`config.mk`:
```
export PLATFORM = ihp-sg13g2
export DESIGN_NAME = money_collector
export DESIGN_NICKNAME = d
export VERILOG_FILES = /design/src/rtl/money_pkg.sv /design/src/rtl/money_collector_change_select.sv /design/src/rtl/money_collector.sv
export SDC_FILE = /design/constraint.sdc
export NUM_CORES = 1
export LEC_CHECK = 0
export ABC_AREA = 1
export BUFFER_PORTS_ARGS = -buffer_cell sg13g2_buf_4
export CELL_PAD_IN_SITES_DETAIL_PLACEMENT = 2
export CELL_PAD_IN_SITES_GLOBAL_PLACEMENT = 2
export CORE_ASPECT_RATIO = 1.5
export CORE_UTILIZATION = 35
export CTS_CLUSTER_DIAMETER = 80
export DETAILED_ROUTE_END_ITERATION = 8
export GPL_TIMING_DRIVEN = 1
export PLACE_DENSITY = 0.91
export SLEW_MARGIN = 10
export SYNTH_ARGS = -nofsm -noshare
export SYNTH_HDL_FRONTEND = slang
export SYNTH_SLANG_ARGS = --single-unit
```
`constraint.sdc`:
```
create_clock -name clock -period 4.5 [get_ports clock]
set_clock_uncertainty 0.15 [all_clocks]
set_input_delay 0.675 -clock clock [delete_from_list [all_inputs] [get_ports clock]]
set_output_delay 0.675 -clock clock [all_outputs]
set_load 0.03 [all_outputs]
```
`src/rtl/money_pkg.sv`:
```
// Shared definitions for the money collector: state encoding, error codes,
// default denomination table and a small index-width helper.
package money_pkg;

    typedef enum logic [0:0] {
        ST_COLLECT = 1'b0,
        ST_REFUND  = 1'b1
    } state_e;

    localparam logic [3:0] ERR_NONE      = 4'd0;
    localparam logic [3:0] ERR_NOT_ONEHOT = 4'd1;
    localparam logic [3:0] ERR_CNT_OVF   = 4'd2;
    localparam logic [3:0] ERR_TOTAL_OVF = 4'd3;
    localparam logic [3:0] ERR_FUNDS     = 4'd4;
    localparam logic [3:0] ERR_NO_CHANGE = 4'd5;
    localparam logic [3:0] ERR_BUSY      = 4'd6;

    // Index 0 (LSBs) is the smallest coin; values ascend with the index.
    localparam logic [63:0] DEF_DENOM_VAL = {16'd5000, 16'd2000, 16'd1000, 16'd500};

    function automatic int unsigned idx_width(input int unsigned n);
        if (n > 32'd1) begin
            return $clog2(n);
        end else begin
            return 32'd1;
        end
    endfunction

endpackage

```
`src/rtl/money_collector_change_select.sv`:
```
// Combinational change picker: highest denomination index that is both in
// escrow and no larger than the remaining credit.
module change_select
    import money_pkg::*;
#(
    parameter int unsigned NUM_DENOM = 4,
    parameter int unsigned CNT_W     = 8,
    parameter int unsigned TOTAL_W   = 16,
    parameter logic [NUM_DENOM*TOTAL_W-1:0] DENOM_VAL = DEF_DENOM_VAL,
    localparam int unsigned IDX_W    = idx_width(NUM_DENOM)
) (
    input  logic [NUM_DENOM*CNT_W-1:0] counts,
    input  logic [TOTAL_W-1:0]         total,
    output logic [IDX_W-1:0]           idx,
    output logic                       found
);

    // Ascending scan so the last qualifying (highest) index wins.
    always_comb begin
        idx   = {IDX_W{1'b0}};
        found = 1'b0;
        for (int i = 0; i < NUM_DENOM; i++) begin
            if ((counts[i*CNT_W +: CNT_W] != {CNT_W{1'b0}}) &&
                (DENOM_VAL[i*TOTAL_W +: TOTAL_W] <= total)) begin
                idx   = IDX_W'(i);
                found = 1'b1;
            end else begin
                found = found;
            end
        end
    end

endmodule

```
`src/rtl/money_collector.sv`:
```
// Coin escrow with credit total, vend handshake and greedy change refund.
// All outputs are registered; the refund item is chosen from next-state values.
module money_collector
    import money_pkg::*;
#(
    parameter int unsigned NUM_DENOM = 4,
    parameter int unsigned CNT_W     = 8,
    parameter int unsigned TOTAL_W   = 16,
    parameter logic [NUM_DENOM*TOTAL_W-1:0] DENOM_VAL = DEF_DENOM_VAL
) (
    input  logic                       clock,
    input  logic                       reset,
    input  logic                       money_valid,
    input  logic [NUM_DENOM-1:0]       money_type,
    input  logic                       vend_req,
    input  logic [TOTAL_W-1:0]         vend_price,
    output logic                       vend_ack,
    output logic                       vend_nack,
    input  logic                       refund_req,
    output logic                       refund_valid,
    input  logic                       refund_ready,
    output logic [NUM_DENOM-1:0]       refund_type,
    output logic                       busy,
    output logic [3:0]                 error,
    output logic [TOTAL_W-1:0]         total,
    output logic [NUM_DENOM*CNT_W-1:0] counts
);

    localparam int unsigned IDX_W = idx_width(NUM_DENOM);

    function automatic logic is_onehot(input logic [NUM_DENOM-1:0] v);
        return (v != {NUM_DENOM{1'b0}}) &&
               ((v & (v - NUM_DENOM'(1'b1))) == {NUM_DENOM{1'b0}});
    endfunction

    function automatic logic [IDX_W-1:0] onehot_to_idx(input logic [NUM_DENOM-1:0] v);
        logic [IDX_W-1:0] r;
        r = {IDX_W{1'b0}};
        for (int i = 0; i < NUM_DENOM; i++) begin
            if (v[i]) begin
                r = IDX_W'(i);
            end else begin
                r = r;
            end
        end
        return r;
    endfunction

    state_e                     state_r, state_pre_s, state_nxt_s;
    logic [TOTAL_W-1:0]         total_r, total_nxt_s;
    logic [NUM_DENOM*CNT_W-1:0] counts_r, counts_nxt_s;
    logic [3:0]                 error_r, error_pre_s, error_nxt_s;
    logic                       vend_ack_r, vend_ack_nxt_s;
    logic                       vend_nack_r, vend_nack_nxt_s;
    logic                       refund_valid_r, refund_valid_nxt_s;
    logic [NUM_DENOM-1:0]       refund_type_r, refund_type_nxt_s;
    logic                       busy_r, busy_nxt_s;

    logic [IDX_W-1:0]   ins_idx_s, cur_idx_s, sel_idx_s;
    logic [TOTAL_W-1:0] ins_val_s, cur_val_s;
    logic [CNT_W-1:0]   ins_cnt_s, cur_cnt_s;
    logic [TOTAL_W:0]   ins_sum_s;
    logic               sel_found_s;

    assign ins_idx_s = onehot_to_idx(money_type);
    assign ins_val_s = DENOM_VAL[int'(ins_idx_s)*TOTAL_W +: TOTAL_W];
    assign ins_cnt_s = counts_r[int'(ins_idx_s)*CNT_W +: CNT_W];
    assign ins_sum_s = {1'b0, total_r} + {1'b0, ins_val_s};
    assign cur_idx_s = onehot_to_idx(refund_type_r);
    assign cur_val_s = DENOM_VAL[int'(cur_idx_s)*TOTAL_W +: TOTAL_W];
    assign cur_cnt_s = counts_r[int'(cur_idx_s)*CNT_W +: CNT_W];

    // Insertion / vend / refund-step datapath; state_pre_s is the state before change selection.
    always_comb begin
        logic [3:0] ins_code;
        logic       ins_ok;
        logic       vend_ok;
        logic       refund_go;
        total_nxt_s     = total_r;
        counts_nxt_s    = counts_r;
        error_pre_s     = error_r;
        vend_ack_nxt_s  = 1'b0;
        vend_nack_nxt_s = 1'b0;
        state_pre_s     = ST_COLLECT;
        ins_code        = ERR_NONE;
        ins_ok          = 1'b0;
        vend_ok         = 1'b0;
        refund_go       = 1'b0;
        case (state_r)
            ST_COLLECT: begin
                refund_go = refund_req && (total_r != {TOTAL_W{1'b0}});
                if (!money_valid) begin
                    ins_code = ERR_NONE;
                end else if (!is_onehot(money_type)) begin
                    ins_code = ERR_NOT_ONEHOT;
                end else if (&ins_cnt_s) begin
                    ins_code = ERR_CNT_OVF;
                end else if (ins_sum_s[TOTAL_W]) begin
                    ins_code = ERR_TOTAL_OVF;
                end else begin
                    ins_ok = 1'b1;
                end
                // Vend is judged on the pre-insertion credit.
                vend_ok         = vend_req && !refund_go && (total_r >= vend_price);
                vend_ack_nxt_s  = vend_ok;
                vend_nack_nxt_s = vend_req && !vend_ok;
                total_nxt_s     = total_r + (ins_ok ? ins_val_s : {TOTAL_W{1'b0}})
                                          - (vend_ok ? vend_price : {TOTAL_W{1'b0}});
                if (ins_ok) begin
                    counts_nxt_s[int'(ins_idx_s)*CNT_W +: CNT_W] = ins_cnt_s + CNT_W'(1'b1);
                end else begin
                    counts_nxt_s = counts_r;
                end
                if (ins_code != ERR_NONE) begin
                    error_pre_s = ins_code;
                end else if (vend_req && !refund_go && !vend_ok) begin
                    error_pre_s = ERR_FUNDS;
                end else if (ins_ok) begin
                    error_pre_s = ERR_NONE;
                end else begin
                    error_pre_s = error_r;
                end
                state_pre_s = refund_go ? ST_REFUND : ST_COLLECT;
            end
            ST_REFUND: begin
                vend_nack_nxt_s = vend_req;
                if (money_valid) begin
                    error_pre_s = ERR_BUSY;
                end else begin
                    error_pre_s = error_r;
                end
                if (refund_valid_r && refund_ready) begin
                    counts_nxt_s[int'(cur_idx_s)*CNT_W +: CNT_W] = cur_cnt_s - CNT_W'(1'b1);
                    total_nxt_s = total_r - cur_val_s;
                end else begin
                    total_nxt_s = total_r;
                end
                state_pre_s = ST_REFUND;
            end
            default: begin
                state_pre_s = ST_COLLECT;
            end
        endcase
    end

    change_select #(
        .NUM_DENOM (NUM_DENOM),
        .CNT_W     (CNT_W),
        .TOTAL_W   (TOTAL_W),
        .DENOM_VAL (DENOM_VAL)
    ) u_change_select (
        .counts (counts_nxt_s),
        .total  (total_nxt_s),
        .idx    (sel_idx_s),
        .found  (sel_found_s)
    );

    // Refund item selection on next-state values so accepted items stream back-to-back.
    always_comb begin
        state_nxt_s        = ST_COLLECT;
        error_nxt_s        = error_pre_s;
        refund_valid_nxt_s = 1'b0;
        refund_type_nxt_s  = {NUM_DENOM{1'b0}};
        busy_nxt_s         = 1'b0;
        if (state_pre_s != ST_REFUND) begin
            state_nxt_s = ST_COLLECT;
        end else if (total_nxt_s == {TOTAL_W{1'b0}}) begin
            state_nxt_s = ST_COLLECT;
        end else if (sel_found_s) begin
            state_nxt_s        = ST_REFUND;
            refund_valid_nxt_s = 1'b1;
            refund_type_nxt_s  = NUM_DENOM'(1'b1) << sel_idx_s;
            busy_nxt_s         = 1'b1;
        end else begin
            state_nxt_s = ST_COLLECT;
            error_nxt_s = ERR_NO_CHANGE;
        end
    end

    // State and output registers with synchronous reset.
    always_ff @(posedge clock) begin
        if (reset) begin
            state_r        <= ST_COLLECT;
            total_r        <= {TOTAL_W{1'b0}};
            counts_r       <= {(NUM_DENOM*CNT_W){1'b0}};
            error_r        <= ERR_NONE;
            vend_ack_r     <= 1'b0;
            vend_nack_r    <= 1'b0;
            refund_valid_r <= 1'b0;
            refund_type_r  <= {NUM_DENOM{1'b0}};
            busy_r         <= 1'b0;
        end else begin
            state_r        <= state_nxt_s;
            total_r        <= total_nxt_s;
            counts_r       <= counts_nxt_s;
            error_r        <= error_nxt_s;
            vend_ack_r     <= vend_ack_nxt_s;
            vend_nack_r    <= vend_nack_nxt_s;
            refund_valid_r <= refund_valid_nxt_s;
            refund_type_r  <= refund_type_nxt_s;
            busy_r         <= busy_nxt_s;
        end
    end

    assign vend_ack     = vend_ack_r;
    assign vend_nack    = vend_nack_r;
    assign refund_valid = refund_valid_r;
    assign refund_type  = refund_type_r;
    assign busy         = busy_r;
    assign error        = error_r;
    assign total        = total_r;
    assign counts       = counts_r;

endmodule

```
==> key figures, run 1 <==
Critical path
  – Master of the slowest instance on the critical path: sg13g2_nand2_1
  – Element type at the critical path start: input pin
  – Crit end category: flop
  – Most used cell along the critical path: sg13g2_buf_1
  – Required @ worst endpoint: 4520 ps
  – Maximum net fanout on the critical path: 5
  – Beginning of the worst register-to-register path: total[8]
  – Slowest stage delay, CP: 220 ps
  – Slack of the worst reg-to-reg path: -40 ps
  – Kind of critical path: in2reg
  – Crit path DAT: 4730 ps
  – Capture point of the worst reg-to-reg path: error[0]
  – R2R depth: 49

Routing
  – Overall routed net length: 45930 µm
  – Count of antenna-violating nets left after detailed routing: 0
  – Count of vias placed by the detailed router: 8324
  – Violation count after the first detailed-routing iteration: 932
  – Drt pass-1 iters: 5
  – Post-route DRC violation count: 0
  – Routed wire per std cell: 37.83 µm
  – Post-DR vias/cell: 6.857

Power and ir drop
  – Ratio of total power to cell area: 303.6 mW/mm²
  – Worst vdd rail ir drop: 6501 µV
  – Design Power: 4.232 mW
  – P_leak: 1046 nW

STA
  – Final period utilization: 1.048
  – Hold Violations, Final: 0
  – Fin worst setup slack: -215.5 ps
  – RSZ-0062 raised after global routing: true
  – Accumulated negative setup slack: -960.4 ps
  – Final-layout worst hold slack: 269.2 ps
  – Final setup violation count: 9
  – Post-route minimum period: 4715 ps
  – Highest Clock Rate: 212.1 MHz
  – Transition time at the pin with the least slew margin: 387.3 ps
  – Max-slew violations: 0
  – Max-slew headroom at the worst pin: 0.8455
  – Max-fanout violation count: 1

Logic synthesis
  – Flop and latch count out of synthesis: 59
  – Post-synthesis instance area: 0.01063 mm²
  – Synthesis Warnings: 1
  – Share of the yosys chip area belonging to registers: 0.2719
  – Mapped Avg Cell Area: 11.19 µm²
  – Post-synthesis cell count: 950
  – Cell variety after synth: 34

Hold path
  – Class of the worst hold path: reg2reg
  – Hold Crit Depth: 3
  – Startpoint of the tightest hold check path: error[3]
  – Capture endpoint of the worst hold path: error[3]

Finish
  – Total Nets Final: 1237
  – Proportion of layout cells with a drive suffix above 1: 0.1442
  – Area taken by flip-flops and latches: 0.002896 mm²
  – Combined area of the multi-input logic cells: 0.006699 mm²
  – Final design utilization: 0.4650
  – Number of filler instances in the final layout: 2151
  – Growth of design area from synthesis to finish: 31.09%
  – Top library cells by usage in the layout, fill and taps aside: 135 x sg13g2_buf_1, 132 x sg13g2_nand2_1, 116 x sg13g2_inv_1
  – Most common library cell in the layout ignoring fill and taps: sg13g2_buf_1
  – Antenna fix cells: 0

Floorplan
  – Tap cell count: 0
  – Die area: 0.04406 mm²
  – Effective utilization at floorplan: 0.3547
  – Placement row count: 56
  – Core area: 0.02997 mm²
  – Width of the die: 177.3 µm
  – I/O Pins: 86
  – Die Y: 248.5 µm

Global route
  – Maximum number of pins on one net before global-route repair: 17
  – Global-route wire length before repair: 58690 µm
  – Overall routing resource usage: 0.1215
  – Antenna violations before repair: 0
  – Total congestion overflow: 0
  – Vias in the first global route: 7525

Placed design
  – Post-detailed-placement half-perimeter wirelength: 31480 µm
  – # port buffers: 85
  – Gp weighted congestion: 0.5263
  – Placement-stage worst setup slack: -302.3 ps

Clocking
  – Buffers from clock root to sink, at most: 2
  – Latest clock arrival within the worst-skew pair: 310 ps
  – H-Tree Depth: 4
  – Number of clock buffers inserted by TritonCTS: 17
  – Clock tree sinks: 59
  – TritonCTS clock tree: done
  – Clock transition at the registers of the reported paths: 30 ps
  – Number of buffers inserted by hold repair at cts: 0
  – CTS Root Buffer Type: sg13g2_buf_8

Job
  – Maxcap violations: 0

Outcome
  – Violations in the final reports: fanout limit, setup timing
  – Outcome: complete, but fails checks
final cells by class:
cell class / count / area share
Timing Repair Buffer: 232 / 0.1735
Inverter: 123 / 0.05168
Tie cell: 59 / 0.03072
Multi-Input combinational cell: 719 / 0.4806
Sequential cell: 59 / 0.2078
Clock buffer: 17 / 0.05376
Clock inverter: 5 / 0.001953
cell usage after synthesis, drive strengths merged:
| cell | count | area share |
|---|---|---|
| a21o | 3 | 0.0036 |
| a21oi | 106 | 0.091 |
| a221oi | 14 | 0.019 |
| a22oi | 53 | 0.054 |
| and2 | 9 | 0.0077 |
| and3 | 1 | 0.0012 |
| and4 | 1 | 0.0014 |
| buf | 48 | 0.043 |
| dfrbpq | 59 | 0.27 |
| inv | 123 | 0.065 |
| nand2 | 157 | 0.11 |
| nand2b | 20 | 0.017 |
| nand3 | 53 | 0.045 |
| nand3b | 4 | 0.0048 |
| nand4 | 13 | 0.013 |
| nor2 | 117 | 0.082 |
| nor2b | 19 | 0.016 |
| nor3 | 17 | 0.016 |
| nor4 | 4 | 0.0041 |
| o21ai | 80 | 0.068 |
| or2 | 3 | 0.0026 |
| tiehi | 1 | 0.00068 |
| xnor2 | 38 | 0.052 |
| xor2 | 7 | 0.0096 |
worst max-delay path: cells and delay by family:
family	cells	cell delay, ps
buffers and inverters	31	2440
and+or+nand+nor	14	1280
AOI/OAI and AO/OA	3	320
registers in the layout, summed over array words and instances (netlist names):
signal,cells
refund_type,4
total,16
vend_nack,1
error,4
busy,1
counts,32
vend_ack,1
what timing repair did:
action / CTS / global route
endpoints found under the setup margin: 9 / 9
setup buffers: 0 / 58
pin swaps: 0 / 28
cloned: 0 / 0
resized for setup: 3 / 48
worst max path at each step:
stage                  start       end  slack, ps
3_5_place_dp   vend_price[0]  error[0]       -300
5_1_grt        money_type[2]  error[0]       -540
4_1_cts             total[3]  error[0]         30
2_1_floorplan  money_type[1]  error[0]        260
6_report       money_type[2]  error[0]       -220
3_3_place_gp   vend_price[0]  error[0]       -180
stage by stage:
step,area (µm²),instances
after floorplan,11050,1008
after global placement,12510,1135
after detailed placement,12510,1135
after CTS,13290,1157
after global routing,13940,1214
final,13940,1214
where the power goes:
part / internal (mW) / switching, mW / total, mW
Clock: 0.535 / 0.244 / 0.781
Combinational: 0.789 / 1.64 / 2.43
Sequential: 0.880 / 0.145 / 1.03
metal layers:
layer   vias to the layer above  wire, µm  global-route usage
Metal1                     3678         -                   -
Metal2                     4058     24040              0.3444
Metal3                      580     14950              0.1413
Metal4                        8      6905             0.02496
Metal5                        -        33                   0
logic make-up after synthesis:
kind of cell	count (synthesis)	synth area share
XOR/XNOR	45	0.06145
AO/OA/AOI/OAI	256	0.2360
AND/OR/NAND/NOR	418	0.3219
buffers and inverters	171	0.1080
flip-flops	59	0.2719
other	1	0.0006827
Note: power is estimated with default switching activity, not from simulation.
==> run 2, diff against run 1 <==
CORE_UTILIZATION = 25   (was 35)
GPL_TIMING_DRIVEN = 0   (was 1)
PLACE_DENSITY = 0.7   (was 0.91)
TNS_END_PERCENT = 50   (was not set)
==> run 2 against run 1 <==
Against the previous run:
- the flow still finishes with violations (fanout limit, setup timing)
- sequential share of layout area decreased by 1.6 points
- critical path type unchanged
- register-to-register slack about the same
- fmax increased by 1.2%
- cell count increased by 8.9%
- worst setup slack improved by 56 ps
- combinational power increased by 18%
- critical path depth decreased by 3
- critical endpoint unchanged
- clock power decreased by 1%
- largest cell class unchanged
- global-route usage decreased by 1.6 points
- clock-buffer cell count unchanged
- sequential power decreased by 6%
==> key figures, run 2 (same netlist as run 1, synthesis figures left out) <==
Finish
  – Total Nets Final: 1345 (+8.7%)
  – Top library cells by usage in the layout, fill and taps aside: 229 x sg13g2_buf_1, 126 x sg13g2_nand2_1, 113 x sg13g2_inv_1
  – Antenna fix cells: 0 (unchanged)
  – Proportion of layout cells with a drive suffix above 1: 0.1619 (+0.01772)
  – Number of filler instances in the final layout: 3103 (+44%)
  – Flip-flop count of the largest register after layout: 32 (unchanged)
  – Growth of design area from synthesis to finish: 41.89%
  – Most common library cell in the layout ignoring fill and taps: sg13g2_buf_1

Power and ir drop
  – Worst vdd rail ir drop: 6575 µV (+1.1%)
  – Cell-internal power: 2.469 mW (+12%)
  – Clock network fraction of total power: 0.168 (-0.016)
  – P_leak: 1718 nW (+64%)
  – Ratio of total power to cell area: 304.9 mW/mm² (+0.41%)
  – Reported net switching power: 2.129 mW (+5.0%)
  – Fraction of power spent switching nets: 0.4628 (-0.01611)
  – Logic gate share of total power: 0.621 (+0.048)
  – Design Power: 4.599 mW (+8.7%)
  – Sequential Power Share: 0.211 (-0.031)

Placed design
  – Placement-stage worst setup slack: -1833 ps (-1531 ps)
  – Gp weighted congestion: 0.4856 (-7.7%)
  – Post-detailed-placement half-perimeter wirelength: 34060 µm (+8.2%)
  – # port buffers: 83 (-2.4%)

Outcome
  – Outcome: complete, but fails checks
  – Violations in the final reports: fanout limit, setup timing

Hold path
  – Class of the worst hold path: reg2reg

Clocking
  – Clock tree sinks: 59 (unchanged)
  – Buffers from clock root to sink, at most: 2 (unchanged)
  – CTS Root Buffer Type: sg13g2_buf_8
  – H-Tree Depth: 4 (unchanged)
  – TritonCTS clock tree: done
  – Clock transition at the registers of the reported paths: 30 ps (about the same)
  – Number of clock buffers inserted by TritonCTS: 17 (unchanged)
  – Latest clock arrival within the worst-skew pair: 310 ps (about the same)
  – Number of buffers inserted by hold repair at cts: 0 (unchanged)

Global route
  – Maximum number of pins on one net before global-route repair: 17 (unchanged)
  – Overall routing resource usage: 0.1058 (-0.01574)
  – Antenna violations before repair: 0 (unchanged)
  – Global-route wire length before repair: 66160 µm (+13%)
  – Total congestion overflow: 0 (unchanged)
  – Vias in the first global route: 7954 (+5.7%)

Critical path
  – Crit end category: flop
  – Required @ worst endpoint: 4520 ps (about the same)
  – Master of the slowest instance on the critical path: sg13g2_nand3_1
  – Startpoint of the most critical setup path: money_type[1]
  – Capture point of the worst reg-to-reg path: error[0]
  – Maximum net fanout on the critical path: 7 (+2)
  – Kind of critical path: in2reg
  – Critical path destination: error[0]
  – Slowest stage delay, CP: 170 ps (-50 ps)
  – Beginning of the worst register-to-register path: refund_type[3]
  – Element type at the critical path start: input pin
  – Crit path DAT: 4680 ps (-50 ps)
  – Most used cell along the critical path: sg13g2_nand2_2
  – Slack of the worst reg-to-reg path: -40 ps (about the same)
  – R2R depth: 29 (-41%)

Floorplan
  – Tap cell count: 0 (unchanged)
  – Placement row count: 66 (+18%)
  – I/O Pins: 86 (unchanged)
  – Die Y: 287.6 µm (+16%)
  – Width of the die: 203.4 µm (+15%)
  – Effective utilization at floorplan: 0.2537 (-0.1010)
  – Die area: 0.05849 mm² (+33%)
  – Core area: 0.04191 mm² (+40%)

Routing
  – Violation count after the first detailed-routing iteration: 534 (-43%)
  – Post-DR vias/cell: 6.143 (-10%)
  – Drt pass-1 iters: 5 (unchanged)
  – Routed wire per std cell: 34.97 µm (-7.6%)
  – Overall routed net length: 46230 µm (+0.66%)
  – Post-route DRC violation count: 0 (unchanged)
  – Count of antenna-violating nets left after detailed routing: 0 (unchanged)
  – Count of vias placed by the detailed router: 8121 (-2.4%)

STA
  – Max-slew headroom at the worst pin: 0.8310 (-0.01448)
  – Final setup violation count: 10 (+1)
  – Final period utilization: 1.035 (-0.01247)
  – Fin worst setup slack: -159.3 ps (+56.14 ps)
  – RSZ-0062 raised after global routing: true
  – Hold Violations, Final: 0 (unchanged)
  – Max-fanout violation count: 1 (unchanged)
  – Transition time at the pin with the least slew margin: 423.6 ps (+36.32 ps)
  – Highest Clock Rate: 214.6 MHz (+1.2%)
  – Max-slew violations: 0 (unchanged)
  – Post-route minimum period: 4659 ps (-56.14 ps)

Job
  – Maxcap violations: 0 (unchanged)
==> run 2: cell types whose count changed in the layout (fill, tap and decap cells not counted), sizes merged <==
cell,delta
buf,+108
==> run 2: metal layers <==
layer / wire length, µm / vias to the layer above / share of wire / global-route usage
Metal5: 82 / - / 0.0018 / 0
Metal4: 3743 / 4 / 0.081 / 0.01674
Metal3: 15980 / 356 / 0.35 / 0.1273
Metal1: - / 3903 / - / -
Metal2: 26430 / 3858 / 0.57 / 0.3034
==> run 2: worst max-delay path: cells and delay by family <==
| family | cells | cell delay (ps) |
|---|---|---|
| and+or+nand+nor | 30 | 2760 |
| buffers and inverters | 11 | 800 |
| AOI/OAI and AO/OA | 4 | 440 |
==> run 2: metrics by stage <==
step                      utilization  hold WS (ps)  cell area, µm²  TNS, ps  cells
final                          0.3600         224.7           15090    -1285   1322
after global routing           0.3600         248.9           15090    -4111   1322
after CTS                      0.3522         226.5           14760        0   1302
after detailed placement       0.2987         218.9           12520   -24390   1127
after global placement         0.2925         228.4           12260    -5442   1091
after floorplan                     -         272.1           11050        0   1008
==> run 2: how the worst min path moves through the flow <==
stage,slack [ps],end,cells past startpoint,from
global placement,230,error[3],3,error[3]
floorplan,270,error[3],3,error[3]
CTS,230,error[3],3,error[3]
global route,250,error[3],3,error[3]
detailed placement,220,error[3],3,error[3]
finish,220,error[3],3,error[3]
==> run 2: layout make-up <==
| cell class | count | area [µm²] | share of cell area |
|---|---|---|---|
| buffer | 46 | 469.9 | 0.03115 |
| clock buffer | 17 | 749.3 | 0.04967 |
| clock inverter | 5 | 27.22 | 0.001804 |
| inverter | 123 | 749.3 | 0.04967 |
| multi-input combinational | 719 | 6809 | 0.4514 |
| sequential | 59 | 2894 | 0.1918 |
| tie | 59 | 428.2 | 0.02838 |
| timing repair buffer | 294 | 2959 | 0.1962 |
==> run 2: what timing repair did <==
action / 4_1_cts / 5_1_grt
setup buffers: 157 / 41
endpoints found under the hold margin: 0 / 0
resized for setup: 58 / 57
setup endpoints to repair: 18 / 12
pin swaps: 25 / 49
==> run 2: power by group through the flow <==
stage | logic [mW] | clock network [mW] | registers (mW)
floorplan | 1.27 | 0 | 1.04
global placement | 2.07 | 0 | 0.976
detailed placement | 2.14 | 0 | 0.977
CTS | 2.55 | 0.786 | 0.970
global route | 3.12 | 0.811 | 0.984
finish | 2.86 | 0.773 | 0.970
